Note: the PDK is modified. The flow below ran on IHP SG13G2 with a modified .lib file, in which the cells' delays, pin capacitances and power were randomly rescaled. The results are therefore not those of the original IHP SG13G2. The other PDK files (.lef, .gds, wire RC) are unchanged.

## config.mk

```make
export PLATFORM = ihp-sg13g2
export DESIGN_NAME = glitcbus_master
export DESIGN_NICKNAME = d
export VERILOG_FILES = /design/src/rtl/glitcbus_master.sv
export SDC_FILE = /design/constraint.sdc
export NUM_CORES = 1
export LEC_CHECK = 0
export ABC_AREA = 1
export BUFFER_PORTS_ARGS = -buffer_cell sg13g2_buf_2
export CORE_ASPECT_RATIO = 2
export CORE_MARGIN = 24
export CORE_UTILIZATION = 55
export CTS_BUF_LIST = sg13g2_buf_16
export DETAILED_ROUTE_END_ITERATION = 8
export GPL_ROUTABILITY_DRIVEN = 0
export GPL_TIMING_DRIVEN = 0
export LIB_FILES = /design/modified/sg13g2_stdcell_typ_1p20V_25C.lib
export PLACE_DENSITY = 0.81
export SYNTH_ARGS = -nofsm -noshare
export SYNTH_HDL_FRONTEND = slang
export SYNTH_SLANG_ARGS = --single-unit
```

## constraint.sdc

```tcl
create_clock -name clk_i -period 1.65 [get_ports clk_i]
set_input_delay 0.0825 -clock clk_i [delete_from_list [all_inputs] [get_ports clk_i]]
set_output_delay 0.0825 -clock clk_i [all_outputs]
set_load 0.01 [all_outputs]
```

## src/rtl/glitcbus_master.sv

```systemverilog
// GLITCBUS master: serialises a 16-bit address and a 32-bit word over an 8-bit
// multiplexed bus. Reads wait READ_LATENCY turnaround cycles before the data bytes.
module glitcbus_master #(
    parameter int READ_LATENCY = 2
) (
    input  logic        clk_i,
    input  logic        rst_i,
    input  logic [15:0] adr_i,
    input  logic [31:0] dat_i,
    input  logic        wr_i,
    input  logic        rd_i,
    output logic        busy_o,
    output logic        ack_o,
    output logic [31:0] dat_o,
    output logic        GSEL_B,
    output logic        GRDWR_B,
    output logic [7:0]  GAD_o,
    input  logic [7:0]  GAD_i,
    output logic        GAD_oe_o
);

    typedef enum logic [2:0] {
        IDLE   = 3'd0,
        ADDR_H = 3'd1,
        ADDR_L = 3'd2,
        WDATA  = 3'd3,
        TURN   = 3'd4,
        RDATA  = 3'd5,
        GAP    = 3'd6
    } state_t;

    localparam logic [3:0] TURN_LAST = 4'(READ_LATENCY - 1);

    state_t      state_r, next_state_s;
    logic        accept_s, is_read_s, is_read_r;
    logic [15:0] adr_s, adr_r;
    logic [31:0] dat_r, rd_shift_r, dat_o_r;
    logic [1:0]  byte_cnt_r, wbyte_idx_s;
    logic [3:0]  turn_cnt_r;
    logic [7:0]  wbyte_s, gad_s, gad_r;
    logic        gsel_b_s, grdwr_b_s, gad_oe_s;
    logic        gsel_b_r, grdwr_b_r, gad_oe_r, ack_r, busy_r;

    assign accept_s = (state_r == IDLE) && (wr_i || rd_i);

    // Outputs are registered from the next state, so accept-cycle values come straight from the inputs.
    always_comb begin
        if (state_r == IDLE) begin
            adr_s     = adr_i;
            is_read_s = rd_i & ~wr_i;
        end else begin
            adr_s     = adr_r;
            is_read_s = is_read_r;
        end
    end

    // State register
    always_ff @(posedge clk_i) begin
        if (rst_i) begin
            state_r <= IDLE;
        end else begin
            state_r <= next_state_s;
        end
    end

    // Next-state logic
    always_comb begin
        next_state_s = state_r;
        case (state_r)
            IDLE:    next_state_s = accept_s ? ADDR_H : IDLE;
            ADDR_H:  next_state_s = ADDR_L;
            ADDR_L:  next_state_s = is_read_r ? TURN : WDATA;
            WDATA:   next_state_s = (byte_cnt_r == 2'd3) ? GAP : WDATA;
            TURN:    next_state_s = (turn_cnt_r == TURN_LAST) ? RDATA : TURN;
            RDATA:   next_state_s = (byte_cnt_r == 2'd3) ? GAP : RDATA;
            GAP:     next_state_s = IDLE;
            default: next_state_s = IDLE;
        endcase
    end

    // Write byte for the coming cycle, MSB first
    always_comb begin
        wbyte_idx_s = (state_r == WDATA) ? (byte_cnt_r + 2'd1) : 2'd0;
        case (wbyte_idx_s)
            2'd0:    wbyte_s = dat_r[31:24];
            2'd1:    wbyte_s = dat_r[23:16];
            2'd2:    wbyte_s = dat_r[15:8];
            2'd3:    wbyte_s = dat_r[7:0];
            default: wbyte_s = 8'h00;
        endcase
    end

    // Output decode for the next state
    always_comb begin
        gsel_b_s  = 1'b1;
        grdwr_b_s = 1'b1;
        gad_oe_s  = 1'b0;
        gad_s     = 8'h00;
        case (next_state_s)
            ADDR_H: begin
                gsel_b_s  = 1'b0;
                grdwr_b_s = is_read_s;
                gad_oe_s  = 1'b1;
                gad_s     = adr_s[15:8];
            end
            ADDR_L: begin
                gsel_b_s  = 1'b0;
                grdwr_b_s = is_read_s;
                gad_oe_s  = 1'b1;
                gad_s     = adr_s[7:0];
            end
            WDATA: begin
                gsel_b_s  = 1'b0;
                grdwr_b_s = 1'b0;
                gad_oe_s  = 1'b1;
                gad_s     = wbyte_s;
            end
            TURN, RDATA: begin
                gsel_b_s  = 1'b0;
                grdwr_b_s = 1'b1;
            end
            default: gad_s = 8'h00;
        endcase
    end

    // Transaction latch and phase counters
    always_ff @(posedge clk_i) begin
        if (rst_i) begin
            adr_r      <= 16'h0000;
            dat_r      <= 32'h0000_0000;
            is_read_r  <= 1'b0;
            byte_cnt_r <= 2'd0;
            turn_cnt_r <= 4'd0;
        end else begin
            if (accept_s) begin
                adr_r     <= adr_i;
                dat_r     <= dat_i;
                is_read_r <= rd_i & ~wr_i;
            end
            byte_cnt_r <= (state_r == WDATA || state_r == RDATA) ? (byte_cnt_r + 2'd1) : 2'd0;
            turn_cnt_r <= (state_r == TURN) ? (turn_cnt_r + 4'd1) : 4'd0;
        end
    end

    // Read assembly; dat_o only changes when the last byte lands
    always_ff @(posedge clk_i) begin
        if (rst_i) begin
            rd_shift_r <= 32'h0000_0000;
            dat_o_r    <= 32'h0000_0000;
        end else begin
            if (accept_s) begin
                rd_shift_r <= 32'h0000_0000;
            end else if (state_r == RDATA) begin
                rd_shift_r <= {rd_shift_r[23:0], GAD_i};
            end
            if (state_r == RDATA && next_state_s == GAP) begin
                dat_o_r <= {rd_shift_r[23:0], GAD_i};
            end
        end
    end

    // Registered bus and handshake outputs
    always_ff @(posedge clk_i) begin
        if (rst_i) begin
            gsel_b_r  <= 1'b1;
            grdwr_b_r <= 1'b1;
            gad_oe_r  <= 1'b0;
            gad_r     <= 8'h00;
            ack_r     <= 1'b0;
            busy_r    <= 1'b0;
        end else begin
            gsel_b_r  <= gsel_b_s;
            grdwr_b_r <= grdwr_b_s;
            gad_oe_r  <= gad_oe_s;
            gad_r     <= gad_s;
            ack_r     <= (next_state_s == GAP);
            busy_r    <= (next_state_s != IDLE);
        end
    end

    assign GSEL_B   = gsel_b_r;
    assign GRDWR_B  = grdwr_b_r;
    assign GAD_oe_o = gad_oe_r;
    assign GAD_o    = gad_r;
    assign ack_o    = ack_r;
    assign busy_o   = busy_r;
    assign dat_o    = dat_o_r;

endmodule

```

## ihp-sg13g2_excerpts/config.mk

```make
# From ihp-sg13g2/config.mk (excerpt)
# A value set with ?= is a default, which the design's own settings replace.
export DONT_USE_CELLS += \
sg13g2_lgcp_1 \
sg13g2_sighold \
sg13g2_slgcp_1 \
sg13g2_dfrbp_2
export IO_PLACER_V ?= Metal2
export IO_PLACER_H ?= Metal3
export CORE_MARGIN ?= 17.5
export PLACE_DENSITY ?= 0.65
export MIN_ROUTING_LAYER    ?= Metal2
export MAX_ROUTING_LAYER    ?= Metal5
```

## ihp-sg13g2_excerpts/tech.lef

```lef
# From ihp-sg13g2/lef/sg13g2_tech.lef (excerpt)
LAYER Metal1
  TYPE ROUTING ;
  DIRECTION HORIZONTAL ;
  PITCH 0.42 ;
  WIDTH 0.16 ;
END Metal1
LAYER Metal2
  TYPE ROUTING ;
  DIRECTION VERTICAL ;
  PITCH 0.48 ;
  WIDTH 0.20 ;
END Metal2
LAYER Metal3
  TYPE ROUTING ;
  DIRECTION HORIZONTAL ;
  PITCH 0.42 ;
  WIDTH 0.20 ;
END Metal3
LAYER Metal4
  TYPE ROUTING ;
  DIRECTION VERTICAL ;
  PITCH 0.48 ;
  WIDTH 0.20 ;
END Metal4
LAYER Metal5
  TYPE ROUTING ;
  DIRECTION HORIZONTAL ;
  PITCH 0.42 ;
  WIDTH 0.20 ;
END Metal5
# From ihp-sg13g2/lef/sg13g2_stdcell.lef (excerpt)
SITE CoreSite
  CLASS CORE ;
  SIZE 0.48 BY 3.78 ;
END CoreSite
```

## ihp-sg13g2_excerpts/setRC.tcl

```tcl
# From ihp-sg13g2/setRC.tcl (excerpt)
# kohm/um and pF/um, for estimates until the routed wires are extracted.
set_layer_rc -layer Metal2 -resistance 2.53519E-03 -capacitance 1.69121E-04
set_layer_rc -layer Metal3 -resistance 1.54329E-03 -capacitance 1.82832E-04
set_layer_rc -layer Metal4 -resistance 6.31424E-04 -capacitance 1.66454E-04
set_layer_rc -layer Metal5 -resistance 6.84051E-04 -capacitance 8.57431E-05
set_wire_rc -signal -resistance 2.07259E-03 -capacitance 1.73072E-04
set_wire_rc -clock -resistance 2.48603E-03 -capacitance 1.44812E-04
```

## ihp-sg13g2_excerpts/modified/cells.lib

```liberty
/* modified .lib: these are not the original PDK's values */
/* Excerpt of the modified library that the flow read. Cells: for some kinds of gate, the type with
   the most total area after synthesis of run 1. Some cells of the worst setup path after synthesis
   of run 1 are included. Some of that path's arcs have their delay table, with only the index
   points near the path's slews and loads. Where several tables fit an arc's edges, the slowest sets
   its delay; tables that set no delay on this path are left out. The other tables are samples, cut
   to their first index points. Other cells, attributes and tables are omitted. */
/* /design/modified/sg13g2_stdcell_typ_1p20V_25C.lib (modified) */
library (sg13g2_stdcell_typ_1p20V_25C) {
  delay_model : table_lookup;
  capacitive_load_unit (1,pf);
  leakage_power_unit : "1pW";
  time_unit : "1ns";
  voltage_unit : "1V";
  nom_voltage : 1.2;
  power_lut_template (POWER_7x7ds1) {
    variable_1 : input_transition_time;
    variable_2 : total_output_net_capacitance;
  }
  lu_table_template (TIMING_DELAY_7x7ds1) {
    variable_1 : input_net_transition;
    variable_2 : total_output_net_capacitance;
  }
  power_lut_template (passive_POWER_7x1ds1) {
    variable_1 : input_transition_time;
  }
  cell (sg13g2_a21oi_1) {
    area : 9.072;
    cell_leakage_power : 116.767;
    pin (Y) {
      direction : "output";
      function : "!((A1*A2)+B1)";
      max_capacitance : 0.3;
    }
    pin (A1) {
      direction : "input";
      capacitance : 0.00271253;
    }
    pin (A2) {
      direction : "input";
      capacitance : 0.00274454;
    }
    pin (B1) {
      direction : "input";
      capacitance : 0.00259046;
    }
  }
  cell (sg13g2_a21oi_2) {
    area : 14.5152;
    pin (Y) {
      direction : "output";
      function : "!((A1*A2)+B1)";
      max_capacitance : 0.6;
      timing () {
        related_pin : "A1";
        timing_sense : negative_unate;
        timing_type : combinational;
        cell_rise (TIMING_DELAY_7x7ds1) {
          index_1 ("0.0186, 0.0966, 0.174");
          index_2 ("0.001, 0.0468, 0.078");
          values ( \
            "0.0371396, 0.155312, 0.234032", \
            "0.0585492, 0.183477, 0.262596", \
            "0.0698085, 0.207078, 0.287193" \
          );
        }
      }
    }
    pin (A1) {
      direction : "input";
      capacitance : 0.00523174;
    }
    pin (A2) {
      direction : "input";
      capacitance : 0.00547225;
    }
    pin (B1) {
      direction : "input";
      capacitance : 0.0050761;
    }
  }
  cell (sg13g2_buf_8) {
    area : 23.5872;
    cell_leakage_power : 429.468;
    pin (X) {
      direction : "output";
      function : "A";
      max_capacitance : 2.4;
      timing () {
        related_pin : "A";
        timing_sense : positive_unate;
        timing_type : combinational;
        cell_rise (TIMING_DELAY_7x7ds1) {
          index_1 ("0.0186, 0.0966");
          index_2 ("0.001, 0.1872");
          values ( \
            "0.0687206, 0.158315", \
            "0.115225, 0.206265" \
          );
        }
      }
    }
    pin (A) {
      direction : "input";
      capacitance : 0.00985065;
    }
  }
  cell (sg13g2_dfrbpq_1) {
    area : 48.9888;
    cell_leakage_power : 347.151;
    pin (Q) {
      direction : "output";
      function : "IQ";
      max_capacitance : 0.3;
      timing () {
        related_pin : "CLK";
        timing_sense : non_unate;
        timing_type : rising_edge;
        cell_rise (TIMING_DELAY_7x7ds1) {
          index_1 ("0.0186, 0.0966, 0.174");
          index_2 ("0.001, 0.0234, 0.039");
          values ( \
            "0.207895, 0.294669, 0.35228", \
            "0.257864, 0.345404, 0.403168", \
            "0.292004, 0.379383, 0.437132" \
          );
        }
      }
    }
    pin (CLK) {
      direction : "input";
      capacitance : 0.00307434;
      internal_power () {
        rise_power (passive_POWER_7x1ds1) {
          index_1 ("0.0186, 0.0966, 0.174");
          values ( \
            "0.015576, 0.0150313, 0.0150685" \
          );
        }
      }
    }
    pin (D) {
      direction : "input";
      capacitance : 0.00157578;
    }
    pin (RESET_B) {
      direction : "input";
      capacitance : 0.00564619;
    }
    ff (IQ,IQN) {
      clear : "RESET_B'";
      clocked_on : "CLK";
      next_state : "D";
    }
  }
  cell (sg13g2_inv_1) {
    area : 5.4432;
    cell_leakage_power : 35.2818;
    pin (Y) {
      direction : "output";
      function : "!(A)";
      max_capacitance : 0.3;
    }
    pin (A) {
      direction : "input";
      capacitance : 0.00246601;
    }
  }
  cell (sg13g2_inv_2) {
    area : 7.2576;
    pin (Y) {
      direction : "output";
      function : "!(A)";
      max_capacitance : 0.6;
      timing () {
        related_pin : "A";
        timing_sense : negative_unate;
        timing_type : combinational;
        cell_fall (TIMING_DELAY_7x7ds1) {
          index_1 ("0.0186, 0.0966, 0.174");
          index_2 ("0.001, 0.0468");
          values ( \
            "0.0162646, 0.0673669", \
            "0.032165, 0.110214", \
            "0.0403845, 0.142119" \
          );
        }
      }
    }
    pin (A) {
      direction : "input";
      capacitance : 0.0048804;
    }
  }
  cell (sg13g2_nand2_1) {
    area : 7.2576;
    cell_leakage_power : 38.1854;
    pin (Y) {
      direction : "output";
      function : "!(A*B)";
      max_capacitance : 0.3;
      internal_power () {
        related_pin : "B";
        rise_power (POWER_7x7ds1) {
          index_1 ("0.0186, 0.0966, 0.174");
          index_2 ("0.001, 0.0234, 0.039");
          values ( \
            "0.00304986, 0.00328054, 0.00324195", \
            "0.00281134, 0.0030677, 0.00307582", \
            "0.00299324, 0.00297128, 0.0030293" \
          );
        }
      }
    }
    pin (A) {
      direction : "input";
      capacitance : 0.00346312;
    }
    pin (B) {
      direction : "input";
      capacitance : 0.00357374;
    }
  }
  cell (sg13g2_nand3_1) {
    area : 9.072;
    pin (Y) {
      direction : "output";
      function : "!(A*B*C)";
      max_capacitance : 0.3;
      timing () {
        related_pin : "B";
        timing_sense : negative_unate;
        timing_type : combinational;
        cell_fall (TIMING_DELAY_7x7ds1) {
          index_1 ("0.0186, 0.0966");
          index_2 ("0.001, 0.0234, 0.039");
          values ( \
            "0.0511822, 0.181097, 0.270378", \
            "0.0761289, 0.214142, 0.303874" \
          );
        }
      }
    }
    pin (A) {
      direction : "input";
      capacitance : 0.00345572;
    }
    pin (B) {
      direction : "input";
      capacitance : 0.00361139;
    }
    pin (C) {
      direction : "input";
      capacitance : 0.003575;
    }
  }
  cell (sg13g2_nor2_1) {
    area : 7.2576;
    cell_leakage_power : 64.6803;
    pin (Y) {
      direction : "output";
      function : "!(A+B)";
      max_capacitance : 0.3;
      internal_power () {
        related_pin : "B";
        rise_power (POWER_7x7ds1) {
          index_1 ("0.0186, 0.0966, 0.174");
          index_2 ("0.001, 0.0234, 0.039");
          values ( \
            "0.00300584, 0.00356805, 0.00357143", \
            "0.00289359, 0.00322721, 0.00327501", \
            "0.00310094, 0.00319745, 0.00322307" \
          );
        }
      }
    }
    pin (A) {
      direction : "input";
      capacitance : 0.00322312;
    }
    pin (B) {
      direction : "input";
      capacitance : 0.0030942;
    }
  }
  cell (sg13g2_nor2_2) {
    area : 10.8864;
    pin (Y) {
      direction : "output";
      function : "!(A+B)";
      max_capacitance : 0.3;
      timing () {
        related_pin : "B";
        timing_sense : negative_unate;
        timing_type : combinational;
        cell_rise (TIMING_DELAY_7x7ds1) {
          index_1 ("0.0186, 0.0966");
          index_2 ("0.0234, 0.039");
          values ( \
            "0.0764742, 0.111631", \
            "0.102596, 0.138542" \
          );
        }
      }
    }
    pin (A) {
      direction : "input";
      capacitance : 0.00615152;
    }
    pin (B) {
      direction : "input";
      capacitance : 0.00594058;
    }
  }
  cell (sg13g2_o21ai_1) {
    area : 9.072;
    cell_leakage_power : 103.845;
    pin (Y) {
      direction : "output";
      function : "!((A1+A2)*B1)";
      max_capacitance : 0.3;
      timing () {
        related_pin : "B1";
        timing_sense : negative_unate;
        timing_type : combinational;
        when : "(!A1 * A2)";
        cell_fall (TIMING_DELAY_7x7ds1) {
          index_1 ("0.0186, 0.0966");
          index_2 ("0.001, 0.0234, 0.039");
          values ( \
            "0.0424402, 0.174335, 0.263662", \
            "0.071333, 0.229218, 0.319889" \
          );
        }
      }
    }
    pin (A1) {
      direction : "input";
      capacitance : 0.00323669;
    }
    pin (A2) {
      direction : "input";
      capacitance : 0.00320698;
    }
    pin (B1) {
      direction : "input";
      capacitance : 0.00308124;
    }
  }
  cell (sg13g2_tiehi) {
    area : 7.2576;
    cell_leakage_power : 55.1628;
    pin (L_HI) {
      direction : "output";
      function : "1";
    }
  }
  cell (sg13g2_xnor2_1) {
    area : 14.5152;
    cell_leakage_power : 134.389;
    pin (Y) {
      direction : "output";
      function : "!(A^B)";
      max_capacitance : 0.3;
      timing () {
        related_pin : "A";
        timing_sense : non_unate;
        timing_type : combinational;
        cell_rise (TIMING_DELAY_7x7ds1) {
          index_1 ("0.0186, 0.0966");
          index_2 ("0.001, 0.0234");
          values ( \
            "0.0739787, 0.253524", \
            "0.111435, 0.297273" \
          );
        }
      }
    }
    pin (A) {
      direction : "input";
      capacitance : 0.00579044;
    }
    pin (B) {
      direction : "input";
      capacitance : 0.00524096;
    }
  }
}
```

The following results are with the modified .lib, not the original.
# == Word-level counts from Yosys, hierarchy flattened ==
# Cells that the tools add are included.
# word_totals
word_cells,63
inputBits,60
out_inout_bits,45
register_bits,127
# op_classes
n_addsub,2
bitwise_logic,4
eq_ne,16
reduce_logical,13
mux,14
# ops
operator,count
8-bit case mux with 4 select lines,1
8-bit case mux with 3 select lines,1
3-bit case mux with 6 select lines,1
16-bit 2-to-1 mux,1
3-bit == test (second input constant),5
3-bit by 2-bit == test with 1-bit output (second input constant),4
2-bit OR reduction,4
2-bit == test (second input constant),3
3-bit by 1-bit == test with 1-bit output (second input constant),2
3-bit 2-to-1 mux,2
1-bit 2-to-1 mux,5
5-bit OR reduction,1
4-bit by 1-bit adder with 4-bit output (second input constant),1
4-bit by 1-bit == test with 1-bit output (second input constant),1
2-bit 2-to-1 mux,2
3-bit zero test,1
1-bit NOT,3
3-bit nonzero test,1
3-bit OR reduction,1
2-bit by 1-bit adder with 2-bit output (second input constant),1
2-bit by 1-bit == test with 1-bit output (second input constant),1
1-bit logical AND,2
2-bit zero test,1
1-bit logical OR,2
other kinds (2),2

# == Logic depth before layout (Yosys ltp) ==
# Gate-level depths: netlist of run 1.
# depth
depth_word,7
depth_mapped,11
ltp_nobuf,9

# == Worst setup path before layout of run 1 ==
# OpenSTA, ideal clock, no wires.
# synth_timing
path_type,reg2reg
startpoint,reg state_r[1]
endpoint,"reg grdwr_b_r, in the netlist GRDWR_B"
path_slack_ns,0.490
setup_time_ns,0.171
path_stages_with_launch,11
required_ns,1.479
synth_period_minus_slack_ns,1.160
arrival_ns,0.989
n_path_buf,3
cell_sequence,dfrbpq_1 > buf_8 > nand3_1 > buf_4 > nor2_2 > inv_2 > nand2_2 > inv_2 > a21oi_2 > buf_8 > o21ai_1
# synth_between
elab_chain_len,7
word_cells_on_any_way,15
cone_classes,8 x eq/ne; 4 x mux; 3 x reduce/logical
# synth_rtl
element,line_no,text
"start, declared",34,"state_t state_r, next_state_s;"
"start signal, assigned",62,state_r <= next_state_s;
3-bit zero test,"44, 48, 69",
1-bit logical AND,44,assign accept_s = (state_r == IDLE) && (wr_i || rd_i);
1-bit 2-to-1 mux,70,IDLE: next_state_s = accept_s ? ADDR_H : IDLE;
3-bit case mux with 6 select lines,69,case (state_r)
3-bit by 2-bit == test with 1-bit output / 3-bit by 1-bit == test with 1-bit output (equally long branches),99,case (next_state_s)
2-bit OR reduction (no line),-,
1-bit case mux with 2 select lines *,99,
"end signal, assigned",173,grdwr_b_r <= grdwr_b_s;
"end, declared",42,"logic gsel_b_r, grdwr_b_r, gad_oe_r, ack_r, busy_r;"
# Mark *: on every way between the ends. The rest lies on a longest branch, timed or not.
# A chain may end at the register's enable or synchronous reset.

# == Worst setup path after layout of run 1 ==
# layout_timing
startpoint,reg state_r[1]
endpoint,"reg gad_r[5], in the netlist GAD_o[5]"
# layout_between
elab_chain_len,6
word_cells_on_any_way,20
cone_classes,11 x eq/ne; 6 x mux; 3 x reduce/logical
# layout_rtl
element,line_no,text
3-bit zero test,"44, 48, 69",
1-bit logical AND,44,
1-bit 2-to-1 mux,70,
3-bit case mux with 6 select lines,69,
3-bit by 2-bit == test with 1-bit output / 3-bit by 1-bit == test with 1-bit output (equally long branches),99,
8-bit case mux with 3 select lines *,99,
"end signal, assigned",175,gad_r <= gad_s;
"end, declared",40,"logic [7:0] wbyte_s, gad_s, gad_r;"
# Marks and branches as above.

# == Use of the excerpt's cells after synthesis of run 1 ==
# synth_cell_usage
cell_type,count,area_um2
dfrbpq_1,119,5829.7
nor2_1,165,1197.5
nand2_1,65,471.7
a21oi_1,38,344.7
buf_8,9,212.3
inv_1,33,179.6
nand3_1,5,45.4
inv_2,3,21.8
nor2_2,2,21.8
a21oi_2,1,14.5
xnor2_1,1,14.5
o21ai_1,1,9.1
tiehi,1,7.3
types not in the excerpt (9),172,1598.2
total,615,9968.0

# == Slew, load and delay along the worst setup path after synthesis of run 1 ==
# OpenSTA, ideal clock, no wires.
# synth_path_start
path_type,reg2reg
launch_clk_at_ns,0.0000
# synth_arcs
cell_type,arc,edges,input_slew_ns,load_pF,cell_delay_ns
dfrbpq_1,CLK->Q,rise->rise,0.0000,0.0100,0.2308
buf_8,A->X,rise->rise,0.0688,0.0232,0.1095
nand3_1,B->Y,rise->fall,0.0336,0.0041,0.0740
buf_4,A->X,fall->fall,0.0610,0.0297,0.1265
nor2_2,B->Y,fall->rise,0.0473,0.0304,0.1020
inv_2,A->Y,rise->fall,0.1102,0.0124,0.0540
nand2_2,A->Y,fall->rise,0.0379,0.0081,0.0348
inv_2,A->Y,rise->fall,0.0446,0.0094,0.0325
a21oi_2,A1->Y,fall->rise,0.0234,0.0100,0.0618
buf_8,A->X,rise->rise,0.0708,0.0242,0.1112
o21ai_1,B1->Y,rise->fall,0.0343,0.0016,0.0519
# synth_capture
arrival_ns,0.9890
required_ns,1.4790
path_slack_ns,0.4900

The following results are with the modified .lib, not the original.
==> results of run 1 <==
## tightest hold or removal path, cell delays in order
cell	delay, ns
buf_2	0.09
inv_1	0.06
nor3_1	0.05
a21oi_1	0.05
o21ai_1	0.08
## power groups by stage
stage | clock (uW) | combinational, uW | sequential (uW)
floorplan | 0 | 570 | 6010
global placement | 0 | 788 | 6020
detailed placement | 0 | 868 | 6030
CTS | 6800 | 1020 | 5990
global route | 6970 | 1200 | 6010
finish | 6830 | 1130 | 6000
## kinds of logic (layout without fill, tap and decap cells)
logic type | after synthesis | after routing | share of synthesized area
DFF | 119 | 119 | 0.585
and+or+nand+nor | 370 | 370 | 0.296
AOI/OAI and AO/OA | 48 | 48 | 0.0457
xor gates and xnor gates | 1 | 1 | 0.00146
other | 1 | 119 | 0.000728
buffers and inverters | 76 | 338 | 0.0717
## routing by layer
metal   track usage  share of wire  vias to the layer above
Metal2        0.340           0.54                     2814
Metal5            0        0.00039                        -
Metal1            -              -                     2721
Metal3        0.141           0.33                      454
Metal4       0.0360           0.14                        4
## cells in the final DEF, fill, tap and decap left out, types with 2 or more instances in the layout
| cell type | count |
|---|---|
| nand3_1 | 5 |
| nor2_2 | 4 |
| tiehi | 119 |
| buf_1 | 36 |
| nor3_2 | 2 |
| inv_1 | 41 |
| inv_2 | 4 |
| a21oi_1 | 35 |
| dlygate4sd3_1 | 59 |
| nor3_1 | 103 |
| buf_8 | 13 |
| a21oi_2 | 4 |
| nand2_2 | 4 |
| nor2_1 | 163 |
| dfrbpq_2 | 2 |
| dfrbpq_1 | 117 |
| buf_2 | 120 |
| buf_16 | 49 |
| nor2b_1 | 26 |
| buf_4 | 14 |
| nand2_1 | 63 |
| a22oi_1 | 8 |
## cell type report
class,count,area share
plain buffers,38,0.0328
clock buffers,49,0.144
clock inverters,9,0.00316
inverters,38,0.0150
multi-input cells,419,0.224
flip-flops and latches,119,0.377
tie cells,119,0.0558
repair buffers,204,0.150
## what timing repair did
action	in CTS	in global routing
pin swaps	0	0
hold buffers	59	0
gates resized for setup	23	23
hold endpoints to repair	73	0
setup endpoints to repair	70	61
setup buffers	0	4
cloned	0	0
## registers in the layout, indices dropped and copies added, names as in the netlist
name and count:
turn_cnt_r 4, GSEL_B 1, dat_o 32, GRDWR_B 1, busy_o 1, state_r 3
is_read_r 1, byte_cnt_r 2, ack_o 1, dat_r 32, rd_shift_r 24, GAD_o 8
GAD_oe_o 1, adr_r 8
## path summary, 6_finish.rpt
path         depth (start not counted)  slack (ns)                     end
max                                 14        0.04     GAD_o[5]$_SDFF_PP0_
min                                  5        0.07      GRDWR_B$_SDFF_PP1_
max reg2reg                         14        0.04     GAD_o[5]$_SDFF_PP0_
min reg2reg                          2        0.35  dat_o[25]$_SDFFE_PP0P_
## stage by stage
step,hold WS (ns),setup slack [ns],setup TNS [ns]
4_1_cts,0.0235,0.00451,0
6_report,0.0750,0.0408,0
5_1_grt,0.106,-0.00749,-0.00749
3_3_place_gp,0.270,0.205,0
2_1_floorplan,0.191,0.490,0
3_5_place_dp,0.275,-0.370,-10.22
==> results.md, run 1 <==
* Synth Instances at 615
* Area added between synthesis and finish at 55.4%
* Register share of total power at 0.430
* Total power at 14000 uW
* Setup violators final at 0
* Final instance area at 15500 um2
* Sequential area share after synthesis at 0.585
* Syn Area/Cell at 16.2 um2
* WL Metal3 at 10200 um
* Well tap count at 0
* WP buf/inv at 8
* Power density cells at 902 nW/um2
* Drt drc at 0
* Vias per inst at 6.02
* Crit-path max FO at 8
* Wire length on Metal4 at 4230 um
* Clk root buf: buf_16
* Area of the die at 34100 um2
* Most numerous cell in the Yosys netlist: nor2_1
* Footprint of the multi-input gates at 3460 um2
* First-pass GRT wire length at 44900 um
* Pin count of the biggest net entering global routing at 17
* Nets at 1048
* Dpl cells at 874
* GRT overflow at 0
* Net Sw Frac at 0.160
* MaxCap Viol Count at 0
* LEAKAGE at 0.223 uW
* Critical Path AT at 1.82 ns
* Total area of sequential cells at 5830 um2
* Worst setup SP type: register
* Global-route usage over all layers at 0.123
* Longest Clk Path Bufs at 3
* Post-synth top cells: 165 x nor2_1, 119 x dfrbpq_1, 105 x nor3_1
* Layout Cells excl Fill at 995
* Worst relative slew slack at 0.868
* DRT Metal2 WL at 16600 um
* Wire per inst at 31.2 um
* Clock-pin slew on the worst setup and hold paths at 0.03 ns
* Pint at 11700 uW
* Top cell type's share of synthesized area at 0.585
* DR vias at 5993
* Worst-path cell chain: buf_8 -> nand3_1 -> buf_4 -> buf_4 -> nor2_2 -> buf_8 -> inv_2 -> nand2_2 -> inv_2 -> buf_4 -> buf_4 -> a21oi_1 -> nor2b_1 -> nor2b_1
* Top FF cell, synth: dfrbpq_1
* Pins over their fanout limit at 1
* Count of final max-slew check failures at 0
* Initial antenna violation count at 0
* Vias in the first global route at 5770
* Starting Density at 0.566
* Share of cells above drive strength 1 at 0.219
* Yosys reg bits at 119
* Worst clock skew at 0.0103 ns
* Peak supply drop at 12.2 mV
* Most frequent CP cell: buf_4
* Final hold violation count at 0
* Dpl cell area at 12000 um2
* Switch Pwr at 2240 uW
* Mapped cell area at 9970 um2
* Crit end category: register
* Critical path data required time at 1.86 ns
* Total routed wirelength at 31000 um
* Layout Utilization at 0.880
* CTS tree: built
* Origin of the critical flop-to-flop path: state_r[1]$_SDFF_PP0_
* PortBufs at 104
* CP top delay family: buffers and inverters
* First DRT Iteration DRCs at 515
* Number of buffers created by CTS at 49
* Crit. Startpoint: state_r[1]$_SDFF_PP0_
* Cell at the slowest stage of the critical path: dfrbpq_2
* Dominant cells by area after synthesis: dfrbpq_1 58%, nor2_1 12%, nor3_1 9.6%, nand2_1 4.7%, a21oi_1 3.5%
* Fillers at 490
* Violations in the final reports: max-fanout violations
* Area leader, netlist: dfrbpq_1
* Critical path class: register to register
* Critical Path Max Stage Delay at 0.25 ns
* Post-detail-place hpwl at 19300 um
* Run status: complete, but fails checks
* CTS H-tree lvls at 5
* Synth Warn # at 1
* Hold_sp: rd_i
* DIE HEIGHT at 238 um
* Gate power share at 0.081
* Core area at 17600 um2
* Initial DRT Pass Iterations at 4
* Sink Count at 119
* Die Wd at 143 um
* Final Critical Period at 1.61 ns
* Row count at 49
* Slew @ Worst Pin at 0.332 ns
* Diode count at 0
* Clock power frac at 0.489
* Fin crit share at 0.975
* Hold Path Class: input port to register
* Max Freq at 0.621 GHz
* Distinct cell type count after synthesis at 22
* Clock Latency Late Sink at 0.38 ns
* Final ANT Viol Nets at 0
* IO Count at 105
(Power assumes the default switching activity.)
==> run 2, diff against run 1 <==
--- a/config.mk
+++ b/config.mk
@@ -6,16 +6,16 @@
 export NUM_CORES = 1
 export LEC_CHECK = 0
 export ABC_AREA = 1
-export BUFFER_PORTS_ARGS = -buffer_cell sg13g2_buf_2
 export CORE_ASPECT_RATIO = 2
 export CORE_MARGIN = 24
 export CORE_UTILIZATION = 55
 export CTS_BUF_LIST = sg13g2_buf_16
 export DETAILED_ROUTE_END_ITERATION = 8
+export DONT_BUFFER_PORTS = 1
 export GPL_ROUTABILITY_DRIVEN = 0
 export GPL_TIMING_DRIVEN = 0
 export LIB_FILES = /design/modified/sg13g2_stdcell_typ_1p20V_25C.lib
-export PLACE_DENSITY = 0.81
+export PLACE_DENSITY = 0.74
 export SYNTH_ARGS = -nofsm -noshare
 export SYNTH_HDL_FRONTEND = slang
 export SYNTH_SLANG_ARGS = --single-unit
The following results are with the modified .lib, not the original.
==> run 2 against run 1 <==
- the run still ends with max-fanout violations unresolved
- register-to-register slack worse by 0.02 ns
- utilization down 5.4 points
- critical path depth down 4
- count of clock-buffer cells in the layout unchanged
- global-route usage down 0.95 points
- clock skew down 0.0021 ns
==> results.md, run 2 (synthesized netlist as in run 1, its figures left out) <==
* Run status: complete, but fails checks
* Violations in the final reports: max-fanout violations
* LEAKAGE at 0.271 uW (+22%)
* Nets at 944 (-9.9%)
* Critical path class: register to register
* DIE HEIGHT at 238 um (unchanged)
* Critical Path Max Stage Delay at 0.29 ns (+0.04 ns)
* GRT overflow at 0 (unchanged)
* Origin of the critical flop-to-flop path: state_r[0]$_SDFF_PP0_
* Area of the die at 34100 um2 (unchanged)
* Share of cells above drive strength 1 at 0.123 (-0.0956)
* CP top delay family: buffers and inverters
* Core area at 17600 um2 (unchanged)
* Longest Clk Path Bufs at 3 (unchanged)
* Final ANT Viol Nets at 0 (unchanged)
* Final Critical Period at 1.62 ns (+0.0150 ns)
* Reg2reg end: GAD_o[2]$_SDFF_PP0_
* Row count at 49 (unchanged)
* Hold Path Class: input port to register
* MaxCap Viol Count at 0 (unchanged)
* Initial antenna violation count at 0 (unchanged)
* Most frequent CP cell: nor2_1
* Initial DRT Pass Iterations at 5 (+1)
* Number of buffers created by CTS at 49 (unchanged)
* Drt drc at 0 (unchanged)
* WP buf/inv at 5 (-3)
* Diode count at 0 (unchanged)
* Total routed wirelength at 28300 um (-9.0%)
* Worst hold path depth at 3 (-2)
* Fin crit share at 0.984 (+0.00909)
* Commonest non-fill, non-tap cell in the layout: nor2_1
* Vias in the first global route at 5235 (-9.3%)
* Area added between synthesis and finish at 45.9%
* Hold_sp: rst_i
* Crit-path max FO at 8 (unchanged)
* Clock Latency Late Sink at 0.38 ns (about the same)
* IO Count at 105 (unchanged)
* FF-to-FF path depth at 10 (-4)
* Setup violators final at 0 (unchanged)
* Global-route usage over all layers at 0.114 (-0.00947)
* DR vias at 5421 (-9.5%)
* Worst relative slew slack at 0.886 (+0.0184)
* First-pass GRT wire length at 41700 um (-7.1%)
* Vias per inst at 6.08 (+1.0%)
* Setup TNS at 0 ns (unchanged)
* Starting Density at 0.566 (unchanged)
* Die Wd at 143 um (unchanged)
* Crit end category: register
* Post-detail-place hpwl at 19000 um (-1.4%)
* Slew @ Worst Pin at 0.286 ns (-0.0461 ns)
* PnR worst setup slack at 0.0258 ns (-0.0150 ns)
* Final hold violation count at 0 (unchanged)
* Count of final max-slew check failures at 0 (unchanged)
* Worst clock skew at 0.00820 ns (-0.00211 ns)
* Worst-path cell chain: inv_1 -> nor2_1 -> inv_1 -> nor2_1 -> buf_2 -> nor2_1 -> a21oi_2 -> buf_8 -> buf_4 -> nor2b_1
* Final instance area at 14500 um2 (-6.1%)
* PortBufs at 0 (-100%)
* CTS tree: built
* Clock-pin slew on the worst setup and hold paths at 0.02 ns (about the same)
* Well tap count at 0 (unchanged)
* Clk root buf: buf_16
* Hold Path End: dat_r[1]$_SDFFE_PP0P_
* Pins over their fanout limit at 1 (unchanged)
* Power density cells at 952 nW/um2 (+5.6%)
* CTS H-tree lvls at 5 (unchanged)
* Reg2Reg Setup Slack at 0.03 ns (-0.02 ns)
* Max Freq at 0.616 GHz (-0.92%)
* Wire per inst at 31.7 um (+1.7%)
* Peak supply drop at 17.1 mV (+40%)
* Worst setup SP type: register
* Sink Count at 119 (unchanged)
* Crit. Startpoint: state_r[0]$_SDFF_PP0_
* DP Worst Slack at -0.373 ns (-0.00274 ns)
* Pin count of the biggest net entering global routing at 17 (unchanged)
* Most frequent cells in the layout: 164 x nor2_1, 119 x tiehi, 117 x dfrbpq_1
* Dpl cell area at 11100 um2 (-7.8%)
* Critical Path AT at 1.84 ns (+0.02 ns)
* First DRT Iteration DRCs at 501 (-2.7%)
* Hold WS at 0.0466 ns (-0.0283 ns)
* Critical path data required time at 1.87 ns (about the same)
* Cell at the slowest stage of the critical path: dfrbpq_1
==> run 2: final cells by class <==
cell class / instances / area (um2)
Buffer: 38 / 499
Clock buffer: 49 / 2220
Clock inverter: 9 / 49.0
Fill cell: 540 / 3060
Inverter: 38 / 230
Multi-Input combinational cell: 419 / 3470
Sequential cell: 119 / 5830
Tie cell: 119 / 864
Timing Repair Buffer: 100 / 1380
==> run 2: worst max path at each step <==
stage	endpoint	depth (start not counted)
5_1_grt	GAD_o[5]$_SDFF_PP0_	12
3_5_place_dp	GAD_o[0]$_SDFF_PP0_	14
4_1_cts	GAD_o[0]$_SDFF_PP0_	14
3_3_place_gp	GAD_o[1]$_SDFF_PP0_	10
6_report	GAD_o[2]$_SDFF_PP0_	10
2_1_floorplan	GRDWR_B$_SDFF_PP1_	10
==> run 2: power breakdown <==
group,switching [uW],internal (uW)
sequential,98.6,5910
clock,1550,5260
combinational,535,481
total,2180,11700
==> run 2: through the flow <==
step	power, uW	instances	util
2_1_floorplan	6580	733	-
3_3_place_gp	6710	733	0.615
3_5_place_dp	6800	770	0.630
4_1_cts	13700	887	0.818
5_1_grt	14100	891	0.826
6_report	13800	891	0.826
==> run 2: routing by layer <==
metal   routed length (um)  vias to the layer above  global-route usage
Metal5                  17                        -                   0
Metal1                   -                     2517                   -
Metal4                3310                        4              0.0298
Metal3                9770                      337               0.137
Metal2               15200                     2563               0.309
==> run 2: timing repair <==
item | CTS | global route
setup endpoints to repair | 50 | 54
hold buffers | 59 | 0
pin swaps | 0 | 1
setup buffers | 0 | 4
gates resized for setup | 21 | 21
hold endpoints to repair | 74 | 0
==> run 2: worst register-to-register path, delay by kind of cell, from the launching register on <==
kind / cells / stage delay, ns
simple gates: 4 / 0.45
flops: 1 / 0.29
compound gates: 1 / 0.09
buf+inv: 5 / 0.63
==> run 3, diff against run 2 <==
==> constraint.sdc (replaced) <==
create_clock -name clk_i -period 1.61 [get_ports clk_i]
set_input_delay 0.0805 -clock clk_i [delete_from_list [all_inputs] [get_ports clk_i]]
set_output_delay 0.0805 -clock clk_i [all_outputs]
set_load 0.01 [all_outputs]
The following results are with the modified .lib, not the original.
==> run 3 against run 2 <==
- the flow still finishes with violations (max-fanout violations)
- sequential share of layout area shrank 0.12 points
- cell count increased by 0.11%
- power increased by 2.7%
- first-iteration DRC count increased by 15%
- global-route usage grew 0.25 points
- final area grew 0.31%
- clock power grew 3%
- critical path type unchanged
- critical endpoint is now GRDWR_B$_SDFF_PP1_
- largest cell class unchanged
- highest routed layer unchanged
==> results.md, run 3 (synthesized netlist as in run 1, its figures left out) <==
* Layout Cells excl Fill at 892 (+0.11%)
* PortBufs at 0 (unchanged)
* Vias per inst at 6.08 (-0.11%)
* Row count at 49 (unchanged)
* CTS H-tree lvls at 5 (unchanged)
* Crit end category: register
* Well tap count at 0 (unchanged)
* Most frequent CP cell: buf_8
* Wire per inst at 32.2 um (+1.7%)
* Starting Density at 0.566 (unchanged)
* Critical path class: register to register
* Post-detail-place hpwl at 19000 um (unchanged)
* Drt drc at 0 (unchanged)
* Crit-path max FO at 8 (unchanged)
* Most frequent cells in the layout: 163 x nor2_1, 119 x tiehi, 117 x dfrbpq_1
* Global-route usage over all layers at 0.116 (+0.00250)
* Footprint of the multi-input gates at 3470 um2 (unchanged)
* Total routed wirelength at 28800 um (+1.8%)
* Dpl cells at 770 (unchanged)
* Final instance area at 14600 um2 (+0.31%)
* Count of final max-slew check failures at 0 (unchanged)
* RSZ-0062 raised after global routing: true
* LEAKAGE at 0.267 uW (-1.6%)
* Nets at 945 (+0.11%)
* Commonest non-fill, non-tap cell in the layout: nor2_1
* DIE HEIGHT at 238 um (unchanged)
* Clock Latency Late Sink at 0.39 ns (about the same)
* Vias in the first global route at 5256 (+0.40%)
* Violations in the final reports: max-fanout violations
* Setup violators final at 0 (unchanged)
* Initial DRT Pass Iterations at 5 (unchanged)
* GRT overflow at 0 (unchanged)
* Cell at the slowest stage of the critical path: dfrbpq_2
* Worst-path cell chain: buf_8 -> nand3_1 -> buf_4 -> buf_8 -> nor2_2 -> buf_8 -> inv_2 -> nand2_2 -> inv_2 -> a21oi_2 -> buf_8 -> buf_1 -> o21ai_1
* MaxCap Viol Count at 0 (unchanged)
* Run status: complete, but fails checks
* Clock-pin slew on the worst setup and hold paths at 0.02 ns (about the same)
* DR vias at 5421 (unchanged)
* Area of the die at 34100 um2 (unchanged)
* Worst clock skew at 0.0195 ns (+0.0113 ns)
* Core area at 17600 um2 (unchanged)
* Max Freq at 0.622 GHz (+1.1%)
* Clk root buf: buf_16
* Power density cells at 974 nW/um2 (+2.3%)
* First-pass GRT wire length at 42500 um (+1.9%)
* Fin crit share at 0.998 (+0.0136)
* CTS tree: built
* Share of cells above drive strength 1 at 0.127 (+0.00322)
* Setup TNS at 0 ns (unchanged)
* Fillers at 548 (+1.5%)
* WP buf/inv at 8 (+3)
* Total power at 14200 uW (+2.7%)
* Number of buffers created by CTS at 49 (unchanged)
* Diode count at 0 (unchanged)
* Final ANT Viol Nets at 0 (unchanged)
* Slew @ Worst Pin at 0.306 ns (+0.0202 ns)
* Peak supply drop at 11.5 mV (-33%)
* Pins over their fanout limit at 1 (unchanged)
* First DRT Iteration DRCs at 576 (+15%)
* CP top delay family: buffers and inverters
* Reg2Reg Setup Slack at 0.003 ns (-0.02 ns)
* Sink Count at 119 (unchanged)
* Area added between synthesis and finish at 46.3%
* Dpl cell area at 11100 um2 (unchanged)
* Total area of sequential cells at 5830 um2 (unchanged)
* IO Count at 105 (unchanged)
* Worst setup SP type: register
* Final hold violation count at 0 (unchanged)
* Critical Path AT at 1.80 ns (-0.04 ns)
* Critical path data required time at 1.80 ns (-0.07 ns)
* Worst relative slew slack at 0.878 (-0.00806)
* Pin count of the biggest net entering global routing at 17 (unchanged)
* Final Critical Period at 1.61 ns (-0.0174 ns)
* Hold Path Class: input port to register
* Longest Clk Path Bufs at 3 (unchanged)
* Initial antenna violation count at 0 (unchanged)
* Critical Path Max Stage Delay at 0.25 ns (-0.04 ns)
* Die Wd at 143 um (unchanged)
==> run 3: changes by cell type in the layout (fill, tap and decap cells not counted), sizes merged <==
cell / change
buf: +1
==> run 3: final cells by class <==
type / instances / share of cell area
Sequential cell: 119 / 0.400
Clock buffer: 49 / 0.152
Clock inverter: 9 / 0.00336
Buffer: 38 / 0.0342
Tie cell: 119 / 0.0592
Inverter: 38 / 0.0158
Timing Repair Buffer: 101 / 0.0974
Multi-Input combinational cell: 419 / 0.238
==> run 3: power breakdown <==
| part | total (uW) | switching [uW] | internal (uW) |
|---|---|---|---|
| Combinational | 1060 | 554 | 503 |
| Clock | 7000 | 1600 | 5400 |
| Sequential | 6160 | 98.1 | 6060 |
| Total | 14200 | 2250 | 12000 |
==> run 3: per-stage QoR <==
stage / utilization / hold WS [ns] / worst slack [ns]
finish: 0.829 / 0.0293 / 0.00323
global route: 0.829 / 0.0141 / -0.0313
CTS: 0.821 / 0.00599 / -0.0281
detailed placement: 0.630 / 0.195 / -0.413
global placement: 0.615 / 0.194 / 0.181
floorplan: - / 0.189 / 0.450
==> run 3: what timing repair did <==
item / CTS / global route
endpoints found under the setup margin: 60 / 56
cloned: 0 / 0
endpoints found under the hold margin: 74 / 0
hold buffers: 59 / 0
setup buffers: 1 / 4
pin swaps: 0 / 1
gates resized for setup: 29 / 20
==> run 3: path summary, 6_finish.rpt <==
| kind | start | endpoint | cells after the start |
|---|---|---|---|
| max | state_r[1]$_SDFF_PP0_ | GRDWR_B$_SDFF_PP1_ | 13 |
| min | rst_i | dat_r[1]$_SDFFE_PP0P_ | 3 |
| max reg2reg | state_r[1]$_SDFF_PP0_ | GRDWR_B$_SDFF_PP1_ | 13 |
| min reg2reg | byte_cnt_r[0]$_SDFF_PP0_ | byte_cnt_r[0]$_SDFF_PP0_ | 1 |
==> run 3: worst reg2reg max path: cells and delay by family (launching register included) <==
family | cells | stage delay, ns
and+or+nand+nor | 3 | 0.22
DFF | 1 | 0.25
buffers and inverters | 8 | 0.77
AOI/OAI and AO/OA | 2 | 0.19
==> run 3: per-layer routing <==
layer	up-vias	track usage	routed length (um)
Metal1	2518	-	-
Metal2	2512	0.317	15200
Metal3	373	0.137	9700
Metal4	18	0.0327	3770
Metal5	-	0	125
